$ cat config.mk
export PLATFORM = asap7
export DESIGN_NAME = code_accum
export DESIGN_NICKNAME = d
export VERILOG_FILES = /design/src/rtl/code_accum_pkg.sv /design/src/rtl/code_accum_arm.sv /design/src/rtl/code_accum.sv
export SDC_FILE = /design/constraint.sdc
export NUM_CORES = 1
export LEC_CHECK = 0
export BUFFER_PORTS_ARGS = -buffer_cell BUFx2_ASAP7_75t_R
export CAP_MARGIN = 10
export CELL_PAD_IN_SITES_DETAIL_PLACEMENT = 1
export CELL_PAD_IN_SITES_GLOBAL_PLACEMENT = 1
export CORE_MARGIN = 2
export CORE_UTILIZATION = 44
export CORNER = TC
export CTS_BUF_LIST = BUFx16f_ASAP7_75t_R
export DETAILED_ROUTE_END_ITERATION = 16
export PLACE_DENSITY_LB_ADDON = 0.15
export SYNTH_ARGS = -nofsm -noshare
export SYNTH_HDL_FRONTEND = slang
export SYNTH_SLANG_ARGS = --single-unit
$ cat constraint.sdc
# times in ps, capacitances in fF
create_clock -name clk -period 500 [get_ports clk]
set_clock_uncertainty 20 [all_clocks]
set_input_delay 25 -clock clk [delete_from_list [all_inputs] [get_ports clk]]
set_output_delay 25 -clock clk [all_outputs]
set_load 5 [all_outputs]
$ cat src/rtl/code_accum_pkg.sv
// Shared constants, types and helpers for the code_accum channel correlator.
// Optional build macro: CODE_ACCUM_SAT_EN (saturating accumulation).
package code_accum_pkg;

  parameter int unsigned ACC_W = 16;

  localparam int unsigned EPOCH_MAX = 19;
  localparam int unsigned EPOCH_W   = 5;

  typedef logic signed [ACC_W-1:0] acc_t;

  // Signed add clamped to the range of a w-bit two's-complement value (w <= 31).
  function automatic logic signed [31:0] sat_add(input logic signed [31:0] a,
                                                 input logic signed [31:0] b,
                                                 input int unsigned w);
    logic signed [32:0] sum;
    logic signed [32:0] hi;
    logic signed [32:0] lo;
    sum = 33'(a) + 33'(b);
    hi  = (33'sd1 <<< (w - 1)) - 33'sd1;
    lo  = -(33'sd1 <<< (w - 1));
    if (sum > hi) begin
      return hi[31:0];
    end else if (sum < lo) begin
      return lo[31:0];
    end
    return sum[31:0];
  endfunction

endpackage

$ cat src/rtl/code_accum_arm.sv
// One code replica: despreads I and Q against a single code chip and integrates
// them, latching the sums on a dump. Saturates when CODE_ACCUM_SAT_EN is defined.
module code_accum_arm
  import code_accum_pkg::*;
#(
  parameter int unsigned SAMPLE_W = 3,
  parameter int unsigned ACC_W    = 16
) (
  input  logic                       clk,
  input  logic                       rst,
  input  logic                       i_en,
  input  logic                       i_valid,
  input  logic                       i_dump,
  input  logic                       i_code,
  input  logic signed [SAMPLE_W-1:0] i_i_sample,
  input  logic signed [SAMPLE_W-1:0] i_q_sample,
  output logic signed [ACC_W-1:0]    o_i_lat,
  output logic signed [ACC_W-1:0]    o_q_lat
);

  logic signed [ACC_W-1:0] w_i_ext, w_q_ext;
  logic signed [ACC_W-1:0] w_i_add, w_q_add;
  logic signed [ACC_W-1:0] w_i_sum, w_q_sum;
  logic signed [ACC_W-1:0] r_i_acc, r_q_acc;
  logic signed [ACC_W-1:0] r_i_lat, r_q_lat;

  // Product (sign-extend, negate on chip 0) and the accumulator-plus-product sum.
  // Negating after extension keeps -4 -> +4 exact.
  always_comb begin
    w_i_ext = ACC_W'(i_i_sample);
    w_q_ext = ACC_W'(i_q_sample);
    w_i_add = '0;
    w_q_add = '0;
    if (i_valid) begin
      w_i_add = i_code ? w_i_ext : -w_i_ext;
      w_q_add = i_code ? w_q_ext : -w_q_ext;
    end
`ifdef CODE_ACCUM_SAT_EN
    w_i_sum = ACC_W'(sat_add(32'(r_i_acc), 32'(w_i_add), ACC_W));
    w_q_sum = ACC_W'(sat_add(32'(r_q_acc), 32'(w_q_add), ACC_W));
`else
    w_i_sum = r_i_acc + w_i_add;
    w_q_sum = r_q_acc + w_q_add;
`endif
  end

  // Integrate, or latch-and-restart on a dump; disabled channel holds zero.
  always_ff @(posedge clk) begin
    if (rst) begin
      r_i_acc <= '0;
      r_q_acc <= '0;
      r_i_lat <= '0;
      r_q_lat <= '0;
    end else if (!i_en) begin
      r_i_acc <= '0;
      r_q_acc <= '0;
    end else if (i_dump) begin
      r_i_lat <= w_i_sum;
      r_q_lat <= w_q_sum;
      r_i_acc <= '0;
      r_q_acc <= '0;
    end else begin
      r_i_acc <= w_i_sum;
      r_q_acc <= w_q_sum;
    end
  end

  assign o_i_lat = r_i_lat;
  assign o_q_lat = r_q_lat;

endmodule

$ cat src/rtl/code_accum.sv
// Per-channel early/prompt/late correlator with dump latch, read-cleared ready
// and overrun flags, and a 0..19 epoch counter.
// Optional build macro: CODE_ACCUM_SAT_EN (saturating accumulation).
module code_accum
  import code_accum_pkg::*;
#(
  parameter int unsigned SAMPLE_W = 3,
  parameter int unsigned ACC_W    = 16
) (
  input  logic                       clk,
  input  logic                       rst,
  input  logic                       ch_enable,
  input  logic                       sample_valid,
  input  logic signed [SAMPLE_W-1:0] i_sample,
  input  logic signed [SAMPLE_W-1:0] q_sample,
  input  logic                       early,
  input  logic                       prompt,
  input  logic                       late,
  input  logic                       dump_enable,
  input  logic                       status_read,
  input  logic                       epoch_load,
  input  logic [EPOCH_W-1:0]         epoch_load_val,
  output logic signed [ACC_W-1:0]    i_early,
  output logic signed [ACC_W-1:0]    q_early,
  output logic signed [ACC_W-1:0]    i_prompt,
  output logic signed [ACC_W-1:0]    q_prompt,
  output logic signed [ACC_W-1:0]    i_late,
  output logic signed [ACC_W-1:0]    q_late,
  output logic                       dump_valid,
  output logic                       accum_ready,
  output logic                       overrun,
  output logic [EPOCH_W-1:0]         epoch
);

  logic               w_dump;
  logic               r_dump_valid;
  logic               r_ready;
  logic               r_overrun;
  logic [EPOCH_W-1:0] r_epoch;

  assign w_dump = ch_enable & dump_enable;

  code_accum_arm #(.SAMPLE_W(SAMPLE_W), .ACC_W(ACC_W)) u_arm_early (
    .clk        (clk),
    .rst        (rst),
    .i_en       (ch_enable),
    .i_valid    (sample_valid),
    .i_dump     (dump_enable),
    .i_code     (early),
    .i_i_sample (i_sample),
    .i_q_sample (q_sample),
    .o_i_lat    (i_early),
    .o_q_lat    (q_early)
  );

  code_accum_arm #(.SAMPLE_W(SAMPLE_W), .ACC_W(ACC_W)) u_arm_prompt (
    .clk        (clk),
    .rst        (rst),
    .i_en       (ch_enable),
    .i_valid    (sample_valid),
    .i_dump     (dump_enable),
    .i_code     (prompt),
    .i_i_sample (i_sample),
    .i_q_sample (q_sample),
    .o_i_lat    (i_prompt),
    .o_q_lat    (q_prompt)
  );

  code_accum_arm #(.SAMPLE_W(SAMPLE_W), .ACC_W(ACC_W)) u_arm_late (
    .clk        (clk),
    .rst        (rst),
    .i_en       (ch_enable),
    .i_valid    (sample_valid),
    .i_dump     (dump_enable),
    .i_code     (late),
    .i_i_sample (i_sample),
    .i_q_sample (q_sample),
    .o_i_lat    (i_late),
    .o_q_lat    (q_late)
  );

  // Status flags: ready set wins over read; a read alongside a dump consumes
  // the old data so it does not count as an overrun.
  always_ff @(posedge clk) begin
    if (rst) begin
      r_dump_valid <= 1'b0;
      r_ready      <= 1'b0;
      r_overrun    <= 1'b0;
    end else begin
      r_dump_valid <= w_dump;
      if (w_dump && r_ready && !status_read) begin
        r_overrun <= 1'b1;
      end else if (status_read) begin
        r_overrun <= 1'b0;
      end
      if (w_dump) begin
        r_ready <= 1'b1;
      end else if (status_read) begin
        r_ready <= 1'b0;
      end
    end
  end

  // Epoch counter: load beats increment; out-of-range loads clamp to zero.
  always_ff @(posedge clk) begin
    if (rst) begin
      r_epoch <= '0;
    end else if (epoch_load) begin
      r_epoch <= (epoch_load_val > EPOCH_W'(EPOCH_MAX)) ? '0 : epoch_load_val;
    end else if (w_dump) begin
      r_epoch <= (r_epoch == EPOCH_W'(EPOCH_MAX)) ? '0 : r_epoch + 1'b1;
    end
  end

  assign dump_valid  = r_dump_valid;
  assign accum_ready = r_ready;
  assign overrun     = r_overrun;
  assign epoch       = r_epoch;

endmodule

==> results of run 1 <==
[cells in the mapped netlist, types with 2 or more instances]
cell type,number
AO31x2,6
AND2x2,118
BUFx2,110
OA31x2,2
DFFHQNx1,200
NOR2x1,94
BUFx4f,5
AND5x1,12
OAI21x1,37
BUFx6f,11
AOI21x1,40
OA211x2,86
NOR3x1,6
XOR2x2,13
OR2x2,27
OR5x1,16
INVx1,203
OR3x1,77
OA22x2,4
XNOR2x2,128
XNOR2x1,3
OA21x2,73
AND4x1,39
AND3x1,79
NAND3x1,11
AOI221x1,2
AOI211x1,7
NAND2x1,80
AO32x1,14
MAJx2,12
AO22x1,13
AO21x1,72
BUFx3,10
OR4x1,32
AOI22x1,6
FAx1,7
AO221x1,16
[metrics by stage]
step	cells	utilization	hold slack (ps)	setup WS, ps
after floorplan	1685	-	12.1	1.40
after global placement	1862	0.459	29.5	30.7
after detailed placement	1862	0.459	31.2	25.6
after CTS	1912	0.477	0.0408	66.7
after global routing	1912	0.477	5.49	47.7
final	1912	0.477	8.65	64.0
[layout by cell type (no fill, tap or decap), types with 11 or more instances in the layout]
| cell type | n |
|---|---|
| OR4x1 | 32 |
| AND4x1 | 39 |
| BUFx3 | 23 |
| XNOR2x2 | 128 |
| NAND2x1 | 79 |
| AND2x2 | 118 |
| OR5x1 | 16 |
| OR2x2 | 27 |
| AO22x1 | 13 |
| OA211x2 | 86 |
| OA21x2 | 73 |
| BUFx2 | 142 |
| NAND3x1 | 11 |
| MAJx2 | 12 |
| AND5x1 | 12 |
| OR3x1 | 77 |
| NOR2x1 | 94 |
| AOI21x1 | 40 |
| BUFx16f | 19 |
| AO221x1 | 16 |
| AO21x1 | 72 |
| OAI21x1 | 37 |
| DFFHQNx1 | 200 |
| INVx1 | 204 |
| AO32x1 | 14 |
| AND3x1 | 79 |
| XOR2x2 | 13 |
[where the power goes]
part	leakage [nW]	internal (mW)	switching [mW]
clock network	10.7	0.268	0.200
registers	44.4	0.503	0.0184
logic	153	0.127	0.150
total	208	0.898	0.368
[critical path, delay by kind of cell (launching register included)]
| family | cells | cell delay [ps] |
|---|---|---|
| AO/OA/AOI/OAI | 4 | 121 |
| XOR/XNOR | 1 | 31 |
| buffers and inverters | 1 | 12 |
| AND/OR/NAND/NOR | 3 | 76 |
| adder cells (fa/ha/maj) | 2 | 101 |
| flip-flops | 1 | 55 |
[flip-flops by register name, summed over array words and instances (netlist names)]
name	cells
overrun	1
dump_valid	1
u_arm_early.r_i_acc	16
u_arm_late.r_i_acc	16
u_arm_early.r_q_acc	16
u_arm_early.o_q_lat	16
u_arm_early.o_i_lat	16
accum_ready	1
u_arm_late.o_q_lat	16
u_arm_late.r_q_acc	16
epoch	5
u_arm_prompt.o_i_lat	16
u_arm_late.o_i_lat	16
u_arm_prompt.o_q_lat	16
u_arm_prompt.r_i_acc	16
u_arm_prompt.r_q_acc	16
[routing by layer]
metal | track usage | part of all wire | up-vias | wire (µm)
M4 | 0.0281 | 0.066 | 95 | 313
M2 | 0.198 | 0.42 | 8271 | 1970
M3 | 0.180 | 0.50 | 499 | 2360
M6 | 0 | 0 | 0 | 0
M7 | 0 | 0 | - | 0
M1 | - | - | 5821 | -
M5 | 0.0189 | 0.021 | 0 | 100
[logic make-up (layout without fill, tap and decap cells)]
| family | count (synthesis) | in the layout | share of synthesized area |
|---|---|---|---|
| compound gates | 386 | 386 | 0.219 |
| xor+xnor | 145 | 145 | 0.114 |
| fa+ha+maj | 19 | 19 | 0.0147 |
| buf+inv | 341 | 410 | 0.0982 |
| flops | 200 | 200 | 0.285 |
| simple gates | 594 | 594 | 0.270 |
[cell type report]
class,instances,area [µm²]
Fill cell,3085,240
Multi-Input combinational cell,1144,126
Sequential cell,200,58.3
Timing Repair Buffer,173,13.5
Inverter,205,9.04
Clock buffer,19,6.09
Tap cell,158,4.61
Clock inverter,13,0.919
[worst max path at each step]
stage	start	cells past startpoint	to
after global routing	u_arm_late.r_q_acc[0]	11	u_arm_late.o_q_lat[11]
after floorplan	sample_valid	16	u_arm_late.o_q_lat[11]
final	u_arm_late.r_q_acc[0]	11	u_arm_late.o_q_lat[11]
after CTS	u_arm_late.r_q_acc[0]	11	u_arm_late.o_q_lat[11]
after global placement	q_sample[0]	14	u_arm_late.o_q_lat[11]
after detailed placement	q_sample[0]	14	u_arm_late.o_q_lat[11]
[what timing repair did]
action                                  CTS  global route
hold buffers                             18             0
endpoints found under the hold margin    11             0
endpoints found under the setup margin    0             0
==> summary.txt, run 1 <==
Routed wire per std cell: 2.48 µm
Final period util: 0.872
Hold wc startpoint: epoch_load_val[4]
Worst hold path type: primary input to register
Least-Margin Pin Slew: 197 ps
Pleak: 208 nW
Starting Density: 0.446
Fmax: 2290 MHz
Post-DP HPWL: 3410 µm
H-Tree Depth: 4
Cell taking the most area after synthesis: DFFHQNx1
Async SR Flop Fraction: 0
Gpl congestion: 0.559
PD cells: 5790 mW/mm²
Crit path capture type: register
Most common cell on crit path: FAx1
Site Rows: 79
Largest net degree at the start of global routing: 67
Skew-Pair Late Insertion Delay: 66 ps
Mapped Cells: 1685
Vias post-DR: 14.7k
Syn nets: 1713
WP data arrival: 462 ps
First-pass GRT wire length: 7380 µm
Initial DRC Count: 274
Crit Path Category: register to register
Max Cap Viol: 0
Post-route DRC: 0
Synth Warn #: 1
Clk root buf: BUFx16f
Hold Crit Depth: 5
Flops & latches, synth: 200
Setup repair after global routing missed its margin: no
Total congestion overflow: 0
Avg Inst Size Synth: 0.121 µm²
CP required: 526 ps
CTS sink cnt: 200
Die Wd: 25.6 µm
Worst-path cell chain: OR2x2 > FAx1 > FAx1 > AND4x1 > INVx1 > OA211x2 > OA22x2 > AO32x1 > XNOR2x2 > OA21x2 > NOR2x1
Yosys cell types: 51
Placed instance area: 210 µm²
Primary FF master, synth: DFFHQNx1
Core Area: 458 µm²
Max_slew headroom: 0.386
Setup violators final: 0
Share of cells above drive strength 1: 0.391
Worst reg2reg startpoint: u_arm_late.r_q_acc[0]
CTS tree: done
Slowest cell on the critical path: FAx1
Total track usage: 0.0876
Hold EP: epoch[3]
Tot Pwr: 1.27 mW
Drt first pass iters: 4
Io pins: 125
Layout Nets: 1769
Hold Fails Final Rpt: 0
Setup tns final: 0 ps
Finished Cell Area: 219 µm²
R2R Setup Slk: 64 ps
Final WL: 4740 µm
Post-CTS sizing: 0
Max Slew Vio Count: 0
CTS clk-pin slew, worst paths: 13 ps
Status: finished, final reports clean
Reg2Reg Depth: 11
Startpoint Class: register
Post-CTS Setup Bufs: 0
Die H: 25.6 µm
FF-to-FF End: u_arm_late.o_q_lat[11]
Leading post-synthesis cells by cell area: DFFHQNx1 (28%), XNOR2x2 (10%), AND2x2 (5.0%), OA211x2 (4.9%), INVx1 (4.3%)
Final min period: 436 ps
Sequential fraction of the synthesis area: 0.285
Number of antenna-violating nets in the routed design: 0
CTS Buf Count: 17
Die area: 654 µm²
Max FO, Critical Path: 6
Vias in the first global route: 13.9k
Synth top area share: 0.285
DR vias/cell: 7.68
Post-Syn Area: 205 µm²
Maximum VDD drop: 3.49 mV
Clock Path Buffers: 2
Port-buffer cells: 124
Ant diodes: 0
Max stage delay on crit path: 70 ps
Synthesis-to-layout area growth: 6.91%
No activity file was read; power rests on OpenSTA's default activity.
==> run 2: changes to the inputs <==
BUFFER_PORTS_ARGS = -buffer_cell BUFx3_ASAP7_75t_R   (was -buffer_cell BUFx2_ASAP7_75t_R)
CTS_CLUSTER_SIZE = 14   (was unset)
RECOVER_POWER = 100   (was unset)
==> summary.txt, run 2 (synthesis gave the netlist of run 1 again) <==
Layout Nets: 1768 (-0.057%)
Final min period: 441 ps (+5.42 ps)
Pre-CTS WS: 16.5 ps (-9.12 ps)
Least-Margin Pin Slew: 333 ps (+136 ps)
Largest net degree at the start of global routing: 76 (+13%)
Die area: 654 µm² (unchanged)
Placed instance area: 211 µm² (+0.47%)
Max stage delay on crit path: 118 ps (+48 ps)
H-Tree Depth: 4 (unchanged)
Worst hold path type: primary input to register
CTS sink cnt: 200 (unchanged)
Tot Pwr: 1.28 mW (+0.98%)
Post-Layout Cell Count: 1910 (-0.10%)
Crit path from: rst
Startpoint Class: primary input
CTS Buf Count: 17 (unchanged)
Max_slew headroom: -0.0398 (-0.425)
Gpl congestion: 0.551 (-1.5%)
Final core utilization: 0.476 (-0.000796)
Failing checks: slew limit
Io pins: 125 (unchanged)
M3 WL post-DR: 2330 µm (-1.2%)
Drt first pass iters: 4 (unchanged)
Fmax: 2270 MHz (-1.2%)
Routed wire per std cell: 2.47 µm (-0.53%)
Clk root buf: BUFx16f
Core Area: 458 µm² (unchanged)
Post-route DRC: 0 (unchanged)
Crit Path Category: primary input to register
FF-to-FF End: u_arm_late.o_q_lat[13]
Total congestion overflow: 0 (unchanged)
Port-buffer cells: 124 (unchanged)
Max Cap Viol: 0 (unchanged)
Starting Density: 0.446 (unchanged)
Max FO, Critical Path: 73 (+67)
Post-DP HPWL: 3400 µm (-0.29%)
Hold Crit Depth: 5 (unchanged)
Number of antenna-violating nets in the routed design: 0 (unchanged)
Crit path capture type: register
CP endpoint: u_arm_late.r_i_acc[15]
Filler cell count: 3136 (+1.7%)
Site Rows: 79 (unchanged)
Status: finished with violations
DR vias/cell: 7.64 (-0.54%)
Initial DRC Count: 268 (-2.2%)
First-pass GRT wire length: 7350 µm (-0.43%)
Worst reg2reg startpoint: u_arm_late.r_q_acc[0]
Skew-Pair Late Insertion Delay: 66 ps (about the same)
Fin Hold WS: 8.38 ps (-0.270 ps)
Hold Fails Final Rpt: 0 (unchanged)
M2 wire length: 1980 µm (+0.36%)
Most frequent cells in the layout: INVx1 (207), DFFHQNx1 (200), BUFx2 (145)
Finished Cell Area: 218 µm² (-0.17%)
Maximum VDD drop: 3.37 mV (-3.4%)
Max Slew Vio Count: 41 (+41)
Ant diodes: 0 (unchanged)
Slowest cell on the critical path: BUFx2
Worst-path cell chain: BUFx2 > BUFx2 > INVx1 > BUFx2 > AND3x1 > BUFx2 > AND4x1 > OR3x1
Setup tns final: 0 ps (unchanged)
Total track usage: 0.0873 (-0.000293)
Reg2Reg Depth: 9 (-2)
WL M4: 281 µm (-10%)
Clock Path Buffers: 2 (unchanged)
Final WL: 4710 µm (-0.63%)
CTS tree: done
Pleak: 207 nW (-0.41%)
Most common cell after layout, fill and taps aside: INVx1
Final period util: 0.883 (+0.0108)
PD cells: 5860 mW/mm² (+1.1%)
WP data arrival: 467 ps (+6 ps)
Die H: 25.6 µm (unchanged)
CP required: 526 ps (about the same)
Most common cell on crit path: BUFx2
Share of cells above drive strength 1: 0.388 (-0.00298)
Placed insts: 1856 (-0.32%)
CTS clk-pin slew, worst paths: 13 ps (about the same)
Vias in the first global route: 13.9k (-0.25%)
Setup WS post-layout: 58.5 ps (-5.42 ps)
Die Wd: 25.6 µm (unchanged)
Setup violators final: 0 (unchanged)
R2R Setup Slk: 64 ps (about the same)
Post-CTS sizing: 0 (unchanged)
Setup repair after global routing missed its margin: no
Vias post-DR: 14.6k (-0.65%)
Synthesis-to-layout area growth: 6.73%
## run 2: changes by cell type in the layout (fill, tap and decap cells not counted), sizes merged
cell / previous run / this run
INV: 218 / 216
## run 2: final cells by class
class / count / area (µm²) / share of cell area
Timing Repair Buffer: 172 / 13.0 / 0.0595
Clock inverter: 11 / 0.816 / 0.00374
Tap cell: 158 / 4.61 / 0.0211
Multi-Input combinational cell: 1144 / 126 / 0.578
Clock buffer: 20 / 6.42 / 0.0294
Sequential cell: 200 / 58.3 / 0.267
Inverter: 205 / 9.01 / 0.0412
## run 2: routing by layer
layer | up-vias | global-route usage | part of all wire
M1 | 5820 | - | -
M2 | 8168 | 0.200 | 0.42
M3 | 490 | 0.177 | 0.49
M4 | 113 | 0.0247 | 0.060
M5 | 0 | 0.0223 | 0.027
M6 | 0 | 0 | 0
M7 | - | 0 | 0
## run 2: how the worst min path moves through the flow
stage,start,end
final,epoch_load_val[4],epoch[0]
after global routing,epoch_load_val[1],epoch[1]
after CTS,epoch_load_val[4],epoch[0]
after detailed placement,status_read,overrun
after global placement,status_read,overrun
after floorplan,status_read,overrun
## run 2: timing repair
item	4_1_cts	5_1_grt
hold buffers	23	0
endpoints found under the hold margin	10	0
setup buffers	0	0
## run 2: critical path, delay by kind of cell
kind                   cells  cell delay [ps]
and+or+nand+nor            3              119
buffers and inverters      5              302
## run 2: where the power goes
part / switching (mW) / internal (mW)
sequential: 0.0182 / 0.503
combinational: 0.150 / 0.127
clock: 0.200 / 0.281
==> run 3: changes to the inputs <==
RECOVER_POWER = 25   (was 100)
==> summary.txt, run 3 (synthesis gave the netlist of run 1 again) <==
Die Wd: 25.6 µm (unchanged)
M2 wire length: 1980 µm (about the same)
Number of antenna-violating nets in the routed design: 0 (unchanged)
Max stage delay on crit path: 64 ps (-54 ps)
Core Area: 458 µm² (unchanged)
Hold Crit Depth: 5 (unchanged)
Total congestion overflow: 0 (unchanged)
Initial DRC Count: 262 (-2.2%)
DR vias/cell: 7.66 (+0.32%)
Port-buffer cells: 124 (unchanged)
Die area: 654 µm² (unchanged)
CTS Buf Count: 17 (unchanged)
Die H: 25.6 µm (unchanged)
Max_slew headroom: 0.371 (+0.411)
Final period util: 0.872 (-0.0107)
Most frequent cells in the layout: INVx1 (206), DFFHQNx1 (200), XNOR2x2 (128)
FF-to-FF End: u_arm_late.o_q_lat[13]
M3 WL post-DR: 2330 µm (+0.17%)
Clock Path Buffers: 2 (unchanged)
Largest net degree at the start of global routing: 76 (unchanged)
Starting Density: 0.446 (unchanged)
Pleak: 210 nW (+1.3%)
Most common cell after layout, fill and taps aside: INVx1
Most common cell on crit path: FAx1
R2R Setup Slk: 64 ps (about the same)
Drt first pass iters: 4 (unchanged)
Synthesis-to-layout area growth: 7.14%
Max layer used: M5
Worst hold path type: primary input to register
Fmax: 2290 MHz (+1.2%)
Setup tns final: 0 ps (unchanged)
Finished Cell Area: 219 µm² (+0.38%)
Hold EP: u_arm_late.o_q_lat[11]
Max Cap Viol: 0 (unchanged)
Worst reg2reg startpoint: u_arm_late.r_q_acc[0]
CTS sink cnt: 200 (unchanged)
Max Slew Vio Count: 0 (-100%)
Post-CTS Setup Bufs: 0 (unchanged)
Final WL: 4710 µm (unchanged)
Cts hold-fix bufs: 23 (unchanged)
Startpoint Class: register
Placed insts: 1856 (unchanged)
Status: finished, final reports clean
Post-DP HPWL: 3400 µm (unchanged)
Hold Fails Final Rpt: 0 (unchanged)
CTS tree: done
Io pins: 125 (unchanged)
Routed wire per std cell: 2.47 µm (unchanged)
Max FO, Critical Path: 6 (-92%)
Crit Path Category: register to register
Skew-Pair Late Insertion Delay: 65 ps (about the same)
Filler cell count: 3128 (-0.26%)
Reg2Reg Depth: 9 (unchanged)
Final core utilization: 0.478 (+0.00181)
Multi-input gate area: 126 µm² (about the same)
Final min period: 436 ps (-5.34 ps)
Storage cell area: 58.3 µm² (unchanged)
Setup violators final: 0 (unchanged)
Placed instance area: 211 µm² (unchanged)
WL M4: 279 µm (-0.71%)
Clk root buf: BUFx16f
Post-CTS sizing: 0 (unchanged)
Post-route DRC: 0 (unchanged)
Crit path capture type: register
Ant diodes: 0 (unchanged)
CTS clk-pin slew, worst paths: 13 ps (about the same)
H-Tree Depth: 4 (unchanged)
Hold wc startpoint: dump_enable
Share of cells above drive strength 1: 0.389 (+0.00114)
CP required: 534 ps (+8 ps)
Maximum VDD drop: 3.67 mV (+8.8%)
Gpl congestion: 0.551 (unchanged)
PD cells: 5840 mW/mm² (-0.24%)
Total track usage: 0.0873 (unchanged)
Worst-path cell chain: OR2x2 > FAx1 > FAx1 > OR3x1 > OR5x1 > NAND2x1 > AO21x1 > XNOR2x2 > OA211x2
Slowest cell on the critical path: FAx1
Site Rows: 79 (unchanged)
WP data arrival: 470 ps (+3 ps)
First-pass GRT wire length: 7350 µm (unchanged)
Least-Margin Pin Slew: 201 ps (-132 ps)
Vias post-DR: 14.6k (+0.32%)
Setup repair after global routing missed its margin: no
Layout Nets: 1768 (unchanged)
Vias in the first global route: 13.9k (unchanged)
Post-Layout Cell Count: 1910 (unchanged)
## run 3: worst max-delay path by stage
stage	start	slack (ps)	cells after the start	to
finish	u_arm_late.r_q_acc[0]	64	9	u_arm_late.o_q_lat[13]
global route	u_arm_late.r_q_acc[0]	53	11	u_arm_late.o_q_lat[11]
detailed placement	q_sample[0]	17	14	u_arm_late.o_q_lat[11]
floorplan	sample_valid	1	16	u_arm_late.o_q_lat[11]
global placement	q_sample[0]	23	14	u_arm_late.o_q_lat[11]
CTS	u_arm_late.r_q_acc[0]	69	11	u_arm_late.o_q_lat[11]
## run 3: power breakdown
| part | switching [mW] | leakage [nW] | internal (mW) |
|---|---|---|---|
| Clock | 0.199 | 11.1 | 0.281 |
| Combinational | 0.150 | 154 | 0.128 |
| Sequential | 0.0182 | 44.4 | 0.503 |
| Total | 0.368 | 210 | 0.913 |
## run 3: routing by layer
metal / vias up / track usage
M7: - / 0
M6: 0 / 0
M5: 0 / 0.0223
M4: 112 / 0.0247
M3: 483 / 0.177
M2: 8223 / 0.200
M1: 5820 / -
## run 3: area by class of cell
class | count | share of cell area
multi-input cells | 1144 | 0.576
flip-flops and latches | 200 | 0.266
repair buffers | 172 | 0.0629
inverters | 205 | 0.0412
clock buffers | 20 | 0.0293
well taps | 158 | 0.0210
clock inverters | 11 | 0.00372
## run 3: per-stage QoR
| step | power (mW) | hold slack, ps | worst slack (ps) |
|---|---|---|---|
| after global routing | 1.32 | 4.69 | 53.2 |
| after CTS | 1.30 | 1.60 | 69.0 |
| after detailed placement | 0.816 | 28.4 | 16.5 |
| final | 1.28 | 8.55 | 63.9 |
| after global placement | 0.814 | 27.8 | 23.1 |
| after floorplan | 0.772 | 12.1 | 1.40 |
## run 3: worst max-delay path, delay by kind of cell, from the launching register on
family                   cells  cell delay [ps]
AND/OR/NAND/NOR              4              154
adder cells (fa/ha/maj)      2              105
XOR/XNOR                     1               36
flip-flops                   1               55
AO/OA/AOI/OAI                2               56
